[src/rtl/mem_arb_pkg.sv]
`default_nettype none
// ============================================================================
// Module   : mem_arb_pkg
// Purpose  : Shared types and sizing helpers for the memory port arbiter.
// Revision : 1.0 - initial release
// ============================================================================
package mem_arb_pkg;

    typedef enum logic [1:0] {
        ST_IDLE  = 2'd0,
        ST_ISSUE = 2'd1,
        ST_WAIT  = 2'd2,
        ST_RESP  = 2'd3
    } state_e;

    typedef enum logic {
        OWN_IF = 1'b0,
        OWN_D  = 1'b1
    } owner_e;

    localparam int c_def_ram_lat = 1;
    localparam int c_lat_cw      = $clog2(c_def_ram_lat + 1);

    function automatic int lat_cnt_w(input int lat);
        return (lat < 1) ? 1 : $clog2(lat + 1);
    endfunction

endpackage
`default_nettype wire

[src/rtl/mem_arb_pick.sv]
`default_nettype none
// ============================================================================
// Module   : mem_arb_pick
// Purpose  : Combinational grant picker; round-robin when MEM_ARB_RR_EN is set.
// Revision : 1.0 - initial release
// ============================================================================
module mem_arb_pick (
    input  logic i_if_req,
    input  logic i_d_req,
    input  logic i_last_winner,
    output logic o_grant_valid,
    output logic o_grant_owner
);
    import mem_arb_pkg::*;

    always_comb begin
        o_grant_valid = i_if_req | i_d_req;
        o_grant_owner = OWN_IF;
`ifdef MEM_ARB_RR_EN
        // A contested grant goes to whoever did not win last time.
        if (i_if_req && i_d_req) begin
            o_grant_owner = (i_last_winner == OWN_D) ? OWN_IF : OWN_D;
        end else if (i_d_req) begin
            o_grant_owner = OWN_D;
        end
`else
        if (i_d_req) begin
            o_grant_owner = OWN_D;
        end
`endif
    end

`ifndef MEM_ARB_RR_EN
    logic w_unused_last;
    assign w_unused_last = i_last_winner;
`endif

endmodule
`default_nettype wire

[src/rtl/mem_port_arbiter.sv]
`default_nettype none
// ============================================================================
// Module   : mem_port_arbiter
// Purpose  : Single-port RAM arbiter for fetch and data access (MEM_ARB_RR_EN
//            selects round-robin priority instead of data-over-fetch).
// Revision : 1.0 - initial release
// ============================================================================
module mem_port_arbiter #(
    parameter int AW      = 16,
    parameter int DW      = 8,
    parameter int RAM_LAT = 1
) (
    input  logic          clk,
    input  logic          rst_n,
    input  logic          i_if_req,
    input  logic [AW-1:0] i_if_addr,
    output logic          o_if_done,
    output logic [DW-1:0] o_if_rdata,
    input  logic          i_d_ld,
    input  logic          i_d_st,
    input  logic [AW-1:0] i_d_addr,
    input  logic [DW-1:0] i_d_wdata,
    output logic          o_d_done,
    output logic [DW-1:0] o_d_rdata,
    output logic          o_stall,
    output logic          o_ram_en,
    output logic          o_ram_we,
    output logic [AW-1:0] o_ram_addr,
    output logic [DW-1:0] o_ram_wdata,
    input  logic [DW-1:0] i_ram_rdata
);
    import mem_arb_pkg::*;

    localparam int            CW         = lat_cnt_w(RAM_LAT);
    localparam logic [CW-1:0] c_cnt_init = CW'(RAM_LAT - 1);

    state_e        r_state;
    state_e        w_state_nxt;
    logic [CW-1:0] r_cnt;
    logic [CW-1:0] w_cnt_nxt;
    owner_e        r_owner;
    logic          r_we;
    logic          r_ram_en;
    logic          r_ram_we;
    logic [AW-1:0] r_ram_addr;
    logic [DW-1:0] r_ram_wdata;
    logic          r_if_done;
    logic          r_d_done;
    logic [DW-1:0] r_if_rdata;
    logic [DW-1:0] r_d_rdata;

    logic          w_d_req;
    logic          w_grant_valid;
    logic          w_grant_owner;
    logic          w_grant;
    logic          w_grant_we;
    logic          w_capture;
    logic          w_enter_resp;
    logic          w_last_winner;

    assign w_d_req = i_d_ld | i_d_st;

    mem_arb_pick u_pick (
        .i_if_req      (i_if_req),
        .i_d_req       (w_d_req),
        .i_last_winner (w_last_winner),
        .o_grant_valid (w_grant_valid),
        .o_grant_owner (w_grant_owner)
    );

`ifdef MEM_ARB_RR_EN
    logic r_last_winner;

    always_ff @(posedge clk or negedge rst_n) begin
        if (!rst_n) begin
            r_last_winner <= OWN_IF;
        end else if (w_grant) begin
            r_last_winner <= w_grant_owner;
        end
    end

    assign w_last_winner = r_last_winner;
`else
    assign w_last_winner = OWN_IF;
`endif

    always_ff @(posedge clk or negedge rst_n) begin
        if (!rst_n) begin
            r_state <= ST_IDLE;
            r_cnt   <= '0;
        end else begin
            r_state <= w_state_nxt;
            r_cnt   <= w_cnt_nxt;
        end
    end

    always_comb begin
        w_state_nxt = r_state;
        w_cnt_nxt   = r_cnt;
        w_grant     = 1'b0;
        case (r_state)
            ST_IDLE: begin
                if (w_grant_valid) begin
                    w_grant     = 1'b1;
                    w_state_nxt = ST_ISSUE;
                end
            end
            ST_ISSUE: begin
                if (r_we) begin
                    w_state_nxt = ST_RESP;
                end else begin
                    w_state_nxt = ST_WAIT;
                    w_cnt_nxt   = c_cnt_init;
                end
            end
            ST_WAIT: begin
                if (r_cnt == '0) begin
                    w_state_nxt = ST_RESP;
                end else begin
                    w_cnt_nxt = r_cnt - CW'(1);
                end
            end
            ST_RESP: begin
                w_state_nxt = ST_IDLE;
            end
            default: begin
                w_state_nxt = ST_IDLE;
            end
        endcase
    end

    // Both strobes high is a protocol error; the store wins.
    assign w_grant_we   = (w_grant_owner == OWN_D) & i_d_st;
    assign w_capture    = (r_state == ST_WAIT) && (r_cnt == '0);
    assign w_enter_resp = (w_state_nxt == ST_RESP) && (r_state != ST_RESP);

    always_ff @(posedge clk or negedge rst_n) begin
        if (!rst_n) begin
            r_owner     <= OWN_IF;
            r_we        <= 1'b0;
            r_ram_en    <= 1'b0;
            r_ram_we    <= 1'b0;
            r_ram_addr  <= '0;
            r_ram_wdata <= '0;
            r_if_done   <= 1'b0;
            r_d_done    <= 1'b0;
            r_if_rdata  <= '0;
            r_d_rdata   <= '0;
        end else begin
            r_ram_en  <= w_grant;
            r_ram_we  <= w_grant & w_grant_we;
            r_if_done <= w_enter_resp & (r_owner == OWN_IF);
            r_d_done  <= w_enter_resp & (r_owner == OWN_D);
            if (w_grant) begin
                r_owner    <= owner_e'(w_grant_owner);
                r_we       <= w_grant_we;
                r_ram_addr <= (w_grant_owner == OWN_D) ? i_d_addr : i_if_addr;
                if (w_grant_owner == OWN_D) begin
                    r_ram_wdata <= i_d_wdata;
                end
            end
            if (w_capture) begin
                if (r_owner == OWN_D) begin
                    r_d_rdata <= i_ram_rdata;
                end else begin
                    r_if_rdata <= i_ram_rdata;
                end
            end
        end
    end

    assign o_ram_en    = r_ram_en;
    assign o_ram_we    = r_ram_we;
    assign o_ram_addr  = r_ram_addr;
    assign o_ram_wdata = r_ram_wdata;
    assign o_if_done   = r_if_done;
    assign o_d_done    = r_d_done;
    assign o_if_rdata  = r_if_rdata;
    assign o_d_rdata   = r_d_rdata;
    assign o_stall     = w_d_req & ~r_d_done;

endmodule
`default_nettype wire
[config.mk]
export PLATFORM = asap7
export DESIGN_NAME = mem_port_arbiter
export DESIGN_NICKNAME = d
export VERILOG_FILES = /design/src/rtl/mem_arb_pkg.sv /design/src/rtl/mem_arb_pick.sv /design/src/rtl/mem_port_arbiter.sv
export SDC_FILE = /design/constraint.sdc
export NUM_CORES = 1
export LEC_CHECK = 0
export BUFFER_PORTS_ARGS = -buffer_cell BUFx2_ASAP7_75t_R
export CAP_MARGIN = 40
export CORE_MARGIN = 1
export CORE_UTILIZATION = 36
export CORNER = TC
export DETAILED_ROUTE_END_ITERATION = 16
export GPL_ROUTABILITY_DRIVEN = 1
export GPL_TIMING_DRIVEN = 0
export PLACE_DENSITY = 0.71
export REMOVE_ABC_BUFFERS = 1
export SYNTH_ARGS = -nofsm -noshare
export SYNTH_HDL_FRONTEND = slang
export SYNTH_SLANG_ARGS = --single-unit
[constraint.sdc]
# times in ps, capacitances in fF
create_clock -name clk -period 500 [get_ports clk]
set_clock_uncertainty 10 [all_clocks]
set_input_delay 100 -clock clk [delete_from_list [all_inputs] [get_ports clk]]
set_output_delay 100 -clock clk [all_outputs]
set_load 1 [all_outputs]
Yosys cells after proc, flatten, opt, wreduce, memory -nomap -nowiden
Index checks and enable logic that the tools add are counted.
{ "word_totals": {"register_bits": 49, "latchBits": 0, "mem_bits_rw": 0, "romBits": 0, "in_bits": 53, "out_inout_bits": 45, "elab_cells": 48, "mem_count": 0} }
{ "op_classes": {"addsub": 1, "multipliers": 0, "n_div": 0, "order_cmp": 0, "n_eq_ne": 6, "shifts": 0, "mux": 11, "n_bitwise": 10, "reduce_logical": 8} }
{ "op_table": {"columns": ["cell", "count"], "rows": [
  ["2-to-1 mux 16 bit", 1],
  ["one-hot mux 2 bit (4 select lines)", 1],
  ["AND reduction 2 bit", 4],
  ["equality test 2 bit, second input constant", 3],
  ["2-to-1 mux 1 bit", 6],
  ["bitwise AND 1 bit", 5],
  ["2-to-1 mux 2 bit", 2],
  ["inequality test 2 bit, second input constant", 2],
  ["inverter 1 bit", 3],
  ["equality test 2 x 1 -> 1 bit, second input constant", 1],
  ["logical AND 1 bit", 2],
  ["zero test 2 bit", 1],
  ["OR 1 bit", 2],
  ["one-hot mux 1 bit (2 select lines)", 1],
  ["nonzero test 2 bit", 1],
  ["subtractor 1 bit, second input constant", 1]
]} }

Longest topological paths before layout
Gate-level depths: netlist (run 1).
{ "depth": {"ltp_word": 7, "ltp_mapped": 6, "depth_no_buf": 4} }

Cells and area by module
Synthesis (run 1) repeated with hierarchy kept, for this count alone.
{ "unflattened": {"cells_unflattened": 245, "hier_area_um2": 34.190} }
{ "by_module_without_submodules": {"columns": ["module", "n_inst", "cells_each", "area_each_um2", "seq_area_each_um2"], "rows": [
  ["mem_port_arbiter", 1, 243, 33.942, 18.196],
  ["mem_arb_pick", 1, 2, 0.248, 0.000]
]} }

Worst setup path after synthesis (run 1)
No wires, ideal clock.
{ "synth_path": {"path_type": "input to output", "start": "input i_d_st", "end": "output o_stall", "arrival_time_ps": 203.9, "required_ps": 390.0, "slack_ps": 186.1, "cell_stages": 4, "n_path_buf": 2, "path_cell_list": "BUFx3 -> NOR2x1 -> BUFx2 -> NOR2x1"} }
{ "synth_via": {"elab_chain_cells": 2} }
{ "synth_rtl": {"columns": ["element", "line", "rtl"], "rows": [
  ["start: declaration", "mem_port_arbiter.sv:20", "input logic i_d_st,"],
  ["OR 1 bit", "mem_port_arbiter.sv:61", "assign w_d_req = i_d_ld | i_d_st;"],
  ["bitwise AND 1 bit", "mem_port_arbiter.sv:180", "assign o_stall = w_d_req & ~r_d_done;"],
  ["end: declaration", "mem_port_arbiter.sv:25", "output logic o_stall,"]
]} }
Every way passes these cells.

Worst setup path after layout (run 1)
Same ends and word-level chain as after synthesis.

==> impl_metrics.csv, run 1 <==
group,metric,value,unit
placement,place_congestion,0.5413,
worst_setup_path,crit_path_max_incr_delay,73,ps
pwr,p_leak,0.02847,uW
global_routing,first_global_vias,2618,
timing,finalMaxSlewViolations,0,
timing,setup_viol,0,
timing,setup_tns,0,ps
cts,clk_path_buf_depth,2,
worst_setup_path,critPathBufInv,2,
cts,cts_tree,"built",
cts,clk_latency,57,ps
synth,synthArstFlopShare,100.0,%
final_layout,fin_util,48.75,%
cts,cts.reportedPaths.clkPinSlew,46,ps
pwr,max-vdd-ir-drop,3.331,mV
routing,ant_nets,0,
timing,setup_ws,126.3,ps
worst_setup_path,critical_path_class,"in2out",
floorplan,initial_core_util,37.32,%
timing,fin_hold_ws,44.79,ps
global_routing,grt_overflow_total,0,
cts,cts-buffers-inserted,5,
synth,ys_seq_area_share,53.08,%
worst_setup_path,worst_ep_required_time,390,ps
floorplan,die_width,11.76,microns
worst_setup_path,path_cells,"BUFx2, NOR2x1, NOR2x1, BUFx2",
floorplan,coreArea,91.85,sq um
floorplan,fp.dieH,11.76,microns
global_routing,grt_usage,6.406,%
final_layout,area_delta_synth_final,30.62,%
cts,h-tree-depth,2,
routing,viasPerCell,5.869,
routing,drc,0,
cts,cts_root_buffer,"BUFx2",
synth,yosys_warnings,1,
synth,syn_inst,244,
worst_setup_path,worstSetupEndpointType,"output port",
routing,first_pass_iters,3,
worst_setup_path,slowest_stage,"NOR2x1",
final_layout,drive_gt1_share,40.16,%
routing,via_count,2647,
final_layout,antenna_cells,0,
floorplan,num_rows,35,
run,drv_cap,0,
timing,fmax,2.676,GHz
synth,synth_flop_cell,"DFFASRHQNx1",
worst_setup_path,critical_path.startpoint_type,"primary input",
placement,io_buffers,97,
floorplan,design.die.area,138.2,sq um
synth,netlist-cell-type-count,21,
synth,avgSynthCellArea,0.1405,sq um
global_routing,grt_max_degree,49,
timing,rsz0062_at_grt,"false",
routing,drtIter0Drc,48,
cts,clkSinkCount,48,
placement,dp_hpwl,558.1,microns
routing,wl_per_cell,1.599,microns
timing,period_minus_slack,373.7,ps
routing,wl,721,microns
timing,relSlewSlack,32.80,%
run_status,status,"finished clean",
synth,synth-seq-cells,48,
worst_setup_path,crit_fanout,20,
timing,tightestPinTransition,215.1,ps
cts,ctsHoldBuffers,0,
placement,preCtsSetupSlack,127.4,ps
worst_hold_path,worstHoldPathType,"in2reg",
cts,postCtsSetupBuffers,0,
global_routing,grt_pass1_wl,1.150,mm
pwr,powerDensity,12310,nW/um^2
synth,netlist_area,34.28,sq um
timing,hold_violations,0,
worst_setup_path,crit_family,"simple AND/OR/NAND/NOR gates",
cts,cts-resized-gates,0,
floorplan,ioPinCount,98,
final_layout,layout.nets,433,
timing,fin_crit_sh,74.75,%
worst_setup_path,arrival,264,ps
layout make-up:
type / instances / area (sq um)
fill: 529 / 47.08
sequential: 48 / 18.20
multi-input combinational: 130 / 12.41
timing repair buffer: 97 / 7.071
inverter: 50 / 2.231
tie: 48 / 2.100
tap: 70 / 2.041
clock buffer: 6 / 0.5686
clock inverter: 2 / 0.1604
power breakdown:
group          internal (uW)  switching (uW)  leakage, uW
clock network           20.4            36.7     0.000827
logic                    144             123       0.0190
registers                194            33.8      0.00862
total                    358             193       0.0285
cell usage after synthesis (2+ instances only):
cell         instances  area [sq um]
AND3x1               3        0.2624
BUFx2                8        0.5832
BUFx3                3        0.2624
DFFASRHQNx1         48         18.20
OR3x1               19         1.662
BUFx6f               3        0.4374
AND4x1               8        0.8165
OR4x1                8        0.8165
NOR2x1              10        0.8748
OA21x2              42         4.287
AO21x1              33         2.887
INVx1               49         2.143
AND2x2               2        0.1750
flip-flops by register name, summed over array words and instances, names as in the netlist:
signal and cells:
o_if_done 1, o_ram_en 1, o_d_done 1, o_ram_we 1, r_we 1, o_d_rdata 8
o_if_rdata 8, r_owner 1, o_ram_addr 16, o_ram_wdata 8, r_state 2
metrics by stage:
step,area (sq um),std cells,total power (uW)
finish,44.78,451,551.1
global route,44.78,451,574.7
CTS,44.78,451,555.8
detailed placement,44.05,443,501.2
global placement,44.05,443,497.7
floorplan,34.93,276,412.6
routing by layer:
metal	GRT usage (%)	wire length, microns	vias up
M7	0	0	-
M6	0	0	0
M5	3.661	69	0
M4	2.719	71	61
M3	12.54	326	170
M2	12.73	253	1395
M1	-	-	1021
placed cells by master (no fill, tap or decap):
cell,n
INVx4,2
OA211x2,1
INVx3,1
AO21x1,33
BUFx10,1
DFFASRHQNx1,48
AOI21x1,1
OA21x2,42
AND4x1,8
BUFx2,102
AND2x2,2
OR3x1,19
AND3x1,3
INVx1,49
OR4x1,8
NAND2x1,1
NOR2x1,10
TIEHIx1,48
NAND2x2,1
XOR2x2,1
logic make-up (layout without fill, tap and decap cells):
| logic type | Yosys count | after routing | synth area share (%) |
|---|---|---|---|
| other | 1 | 48 | 0.1276 |
| XOR/XNOR | 1 | 1 | 0.4679 |
| flip-flops | 48 | 48 | 53.08 |
| AO/OA/AOI/OAI | 77 | 77 | 21.61 |
| buffers and inverters | 65 | 155 | 10.59 |
| AND/OR/NAND/NOR | 52 | 52 | 14.12 |
worst register-to-register path, stage delays in order (launching register included):
cell         delay, ps
DFFASRHQNx1        110
AND2x2              69
NAND2x2             58
OA21x2              43
final timing paths:
kind | startpoint | slack [ps] | depth (start not counted) | end
worst max register to register | r_state[0] | 193 | 3 | o_ram_addr[2]
min in group asynchronous | rst_n | 62 | 1 | o_d_rdata[2]
worst min-delay path | i_d_wdata[3] | 45 | 2 | o_ram_wdata[3]
worst min register to register | o_if_rdata[6] | 48 | 1 | o_if_rdata[6]
worst max-delay path | i_d_st | 126 | 4 | o_stall
max in group asynchronous | rst_n | 368 | 1 | o_ram_wdata[0]
(Power assumes the default switching activity.)
==> inputs of run 2 (changes only) <==
Settings changed: ABC_AREA set to 1, PLACE_DENSITY 0.71 to 0.7.
Clock period 500 ps to 360 ps, I/O delays scaled along.
==> run 2 against run 1 <==
  * Count of clock-buffer cells in the layout increased by 1
  * Design area increased by 9.0%
  * Via count increased by 2.5%
  * Non-clock buffer count unchanged
  * Routed wire length increased by 3.5%
  * Global-route usage decreased by 0.055 points
  * Sequential power increased by 31%
  * Combinational power increased by 54%
  * Power increased by 43%
  * Critical path type is now reg2reg
==> impl_metrics.csv, run 2 <==
group,metric,value,unit
synth,synth_comb_area_leader,"compound AO/OA/AOI/OAI gates",
floorplan,design.die.area,152.6,sq um
synth,syn_inst,278,
routing,via_count,2714,
final_layout,mostFrequentLayoutCells,"103 x BUFx2, 98 x OAI21x1, 82 x INVx1, 48 x DFFASRHQNx1, 48 x TIEHIx1",
routing,wl_per_cell,1.516,microns
global_routing,first_global_vias,2700,
worst_setup_path,critPathBufInv,0,
pwr,max-vdd-ir-drop,4.919,mV
final_layout,regArea,18.20,sq um
synth,yosys-top-cells-area,"DFFASRHQNx1 47%, OAI21x1 30%, INVx1 9.3%",
final_layout,final_common_cell,"BUFx2",
cts,cts-resized-gates,0,
worst_setup_path,arrival,365,ps
pwr,p_leak,0.02799,uW
synth,avgSynthCellArea,0.1388,sq um
cts,clk_latency,57,ps
floorplan,num_rows,38,
placement,preCtsSetupSlack,-23.26,ps
routing,wl,746,microns
global_routing,grt_pass1_wl,1.260,mm
worst_setup_path,path_cells,"NAND2x2, AO21x1, NAND2x1",
final_layout,area_delta_synth_final,26.41,%
synth,synth-seq-cells,48,
timing,finalMaxSlewViolations,0,
timing,setup_viol,0,
worst_setup_path,critical_path_class,"reg2reg",
global_routing,grt_max_degree,49,
worst_setup_path,slowest_stage,"AO21x1",
global_routing,grt_usage,6.351,%
final_layout,multi_input_area,14.77,sq um
cts,clk_path_buf_depth,2,
synth,ys_seq_area_share,47.15,%
routing,drc,0,
timing,setup_ws,21.90,ps
synth,synth_top_area_share,47.15,%
floorplan,coreArea,105.8,sq um
pwr,power,788.8,uW
routing,first_pass_iters,4,
cts,cts_tree,"built",
floorplan,initial_core_util,36.47,%
cts,h-tree-depth,2,
placement,place_congestion,0.5272,
timing,fin_crit_sh,93.92,%
floorplan,ioPinCount,98,
routing,ant_nets,0,
worst_setup_path,crit_family,"simple AND/OR/NAND/NOR gates",
floorplan,fp.dieH,12.35,microns
final_layout,stdcell_area,48.78,sq um
final_layout,antenna_cells,0,
synth,yosysTopAreaCell,"DFFASRHQNx1",
timing,rsz0062_at_grt,"false",
final_layout,layout.nets,468,
pwr,powerDensity,16170,nW/um^2
run,drv_cap,0,
timing,fin_hold_ws,14.62,ps
worst_hold_path,worstHoldPathType,"in2reg",
worst_setup_path,crit_fanout,27,
synth,synth-compound-area-share,30.11,%
placement,place_area,48.07,sq um
synth,netlist_area,38.59,sq um
worst_setup_path,critical_path.startpoint_type,"flip-flop",
cts,clkSinkCount,48,
synth,netlist-cell-type-count,19,
global_routing,grt_overflow_total,0,
placement,dp_hpwl,582.2,microns
floorplan,die_width,12.35,microns
synth,yosys_warnings,1,
routing,drtIter0Drc,47,
worst_setup_path,worst_ep_required_time,387,ps
final_layout,nFillCells,581,
cts,cts-buffers-inserted,5,
cts,postCtsSetupBuffers,0,
synth,synth_xor_area_share,0,%
cts,ctsHoldBuffers,0,
synth,yosysMostFrequentCell,"OAI21x1",
synth,synth_flop_cell,"DFFASRHQNx1",
cts,cts_root_buffer,"BUFx2",
synth,synth_common_cells,"98 x OAI21x1, 82 x INVx1, 48 x DFFASRHQNx1",
worst_setup_path,worstSetupEndpointType,"flip-flop",
worst_setup_path,crit_path_max_incr_delay,108,ps
timing,relSlewSlack,34.34,%
timing,fmax,2.958,GHz
timing,hold_violations,0,
run_status,status,"finished clean",
synth,synthArstFlopShare,100.0,%
timing,tightestPinTransition,210.1,ps
placement,io_buffers,97,
synth,yosys.area_share.simple,8.160,%
timing,period_minus_slack,338.1,ps
final_layout,largest_reg_flops,16,
routing,viasPerCell,5.516,
cts,cts.reportedPaths.clkPinSlew,42,ps
final_layout,drive_gt1_share,27.40,%
synth,synthAdderAreaFrac,0,%
-- run 2: kinds of logic after synthesis --
family / after synthesis
and+or+nand+nor: 31
AOI/OAI and AO/OA: 100
buffers and inverters: 98
DFF: 48
other: 1
-- run 2: final cells by class --
cell class	instances	share of cell area, %
multi-input combinational	131	30.27
inverter	84	7.621
tie	48	4.304
timing repair buffer	97	14.49
clock buffer	7	1.315
clock inverter	1	0.1494
tap	76	4.543
sequential	48	37.30
-- run 2: power by group --
| group | internal (uW) | switching (uW) | total [uW] |
|---|---|---|---|
| sequential | 268 | 29.7 | 297 |
| combinational | 158 | 254 | 411 |
| clock | 29.7 | 50.2 | 79.9 |
-- run 2: routing by layer --
metal	wire (microns)	global-route usage, %	vias up
M5	21	1.177	0
M6	0	0	0
M7	0	0	-
M4	125	5.026	35
M2	281	13.71	1439
M3	317	11.57	179
M1	-	-	1061
-- run 2: path summary, 6_finish.rpt --
path | endpoint | slack, ps | from | depth (start not counted)
worst min register to register | r_we | 45 | r_we | 1
worst max-delay path | r_state[0] | 22 | r_state[1] | 3
min in group asynchronous | o_d_rdata[4] | 39 | rst_n | 1
max in group asynchronous | o_ram_addr[13] | 258 | rst_n | 1
worst max register to register | r_state[0] | 22 | r_state[1] | 3
worst min-delay path | o_ram_wdata[5] | 15 | i_d_wdata[5] | 3
-- run 2: worst register-to-register path: stages (launching register included) --
cell         delay (ps)
DFFASRHQNx1          87
NAND2x2              70
AO21x1              111
NAND2x1              42
-- run 2: through the flow --
step	TNS (ps)	cells	util [%]
5_1_grt	0	492	46.10
2_1_floorplan	0	311	-
3_3_place_gp	-252.1	484	45.43
4_1_cts	0	492	46.10
3_5_place_dp	-276.5	484	45.43
6_report	0	492	46.10
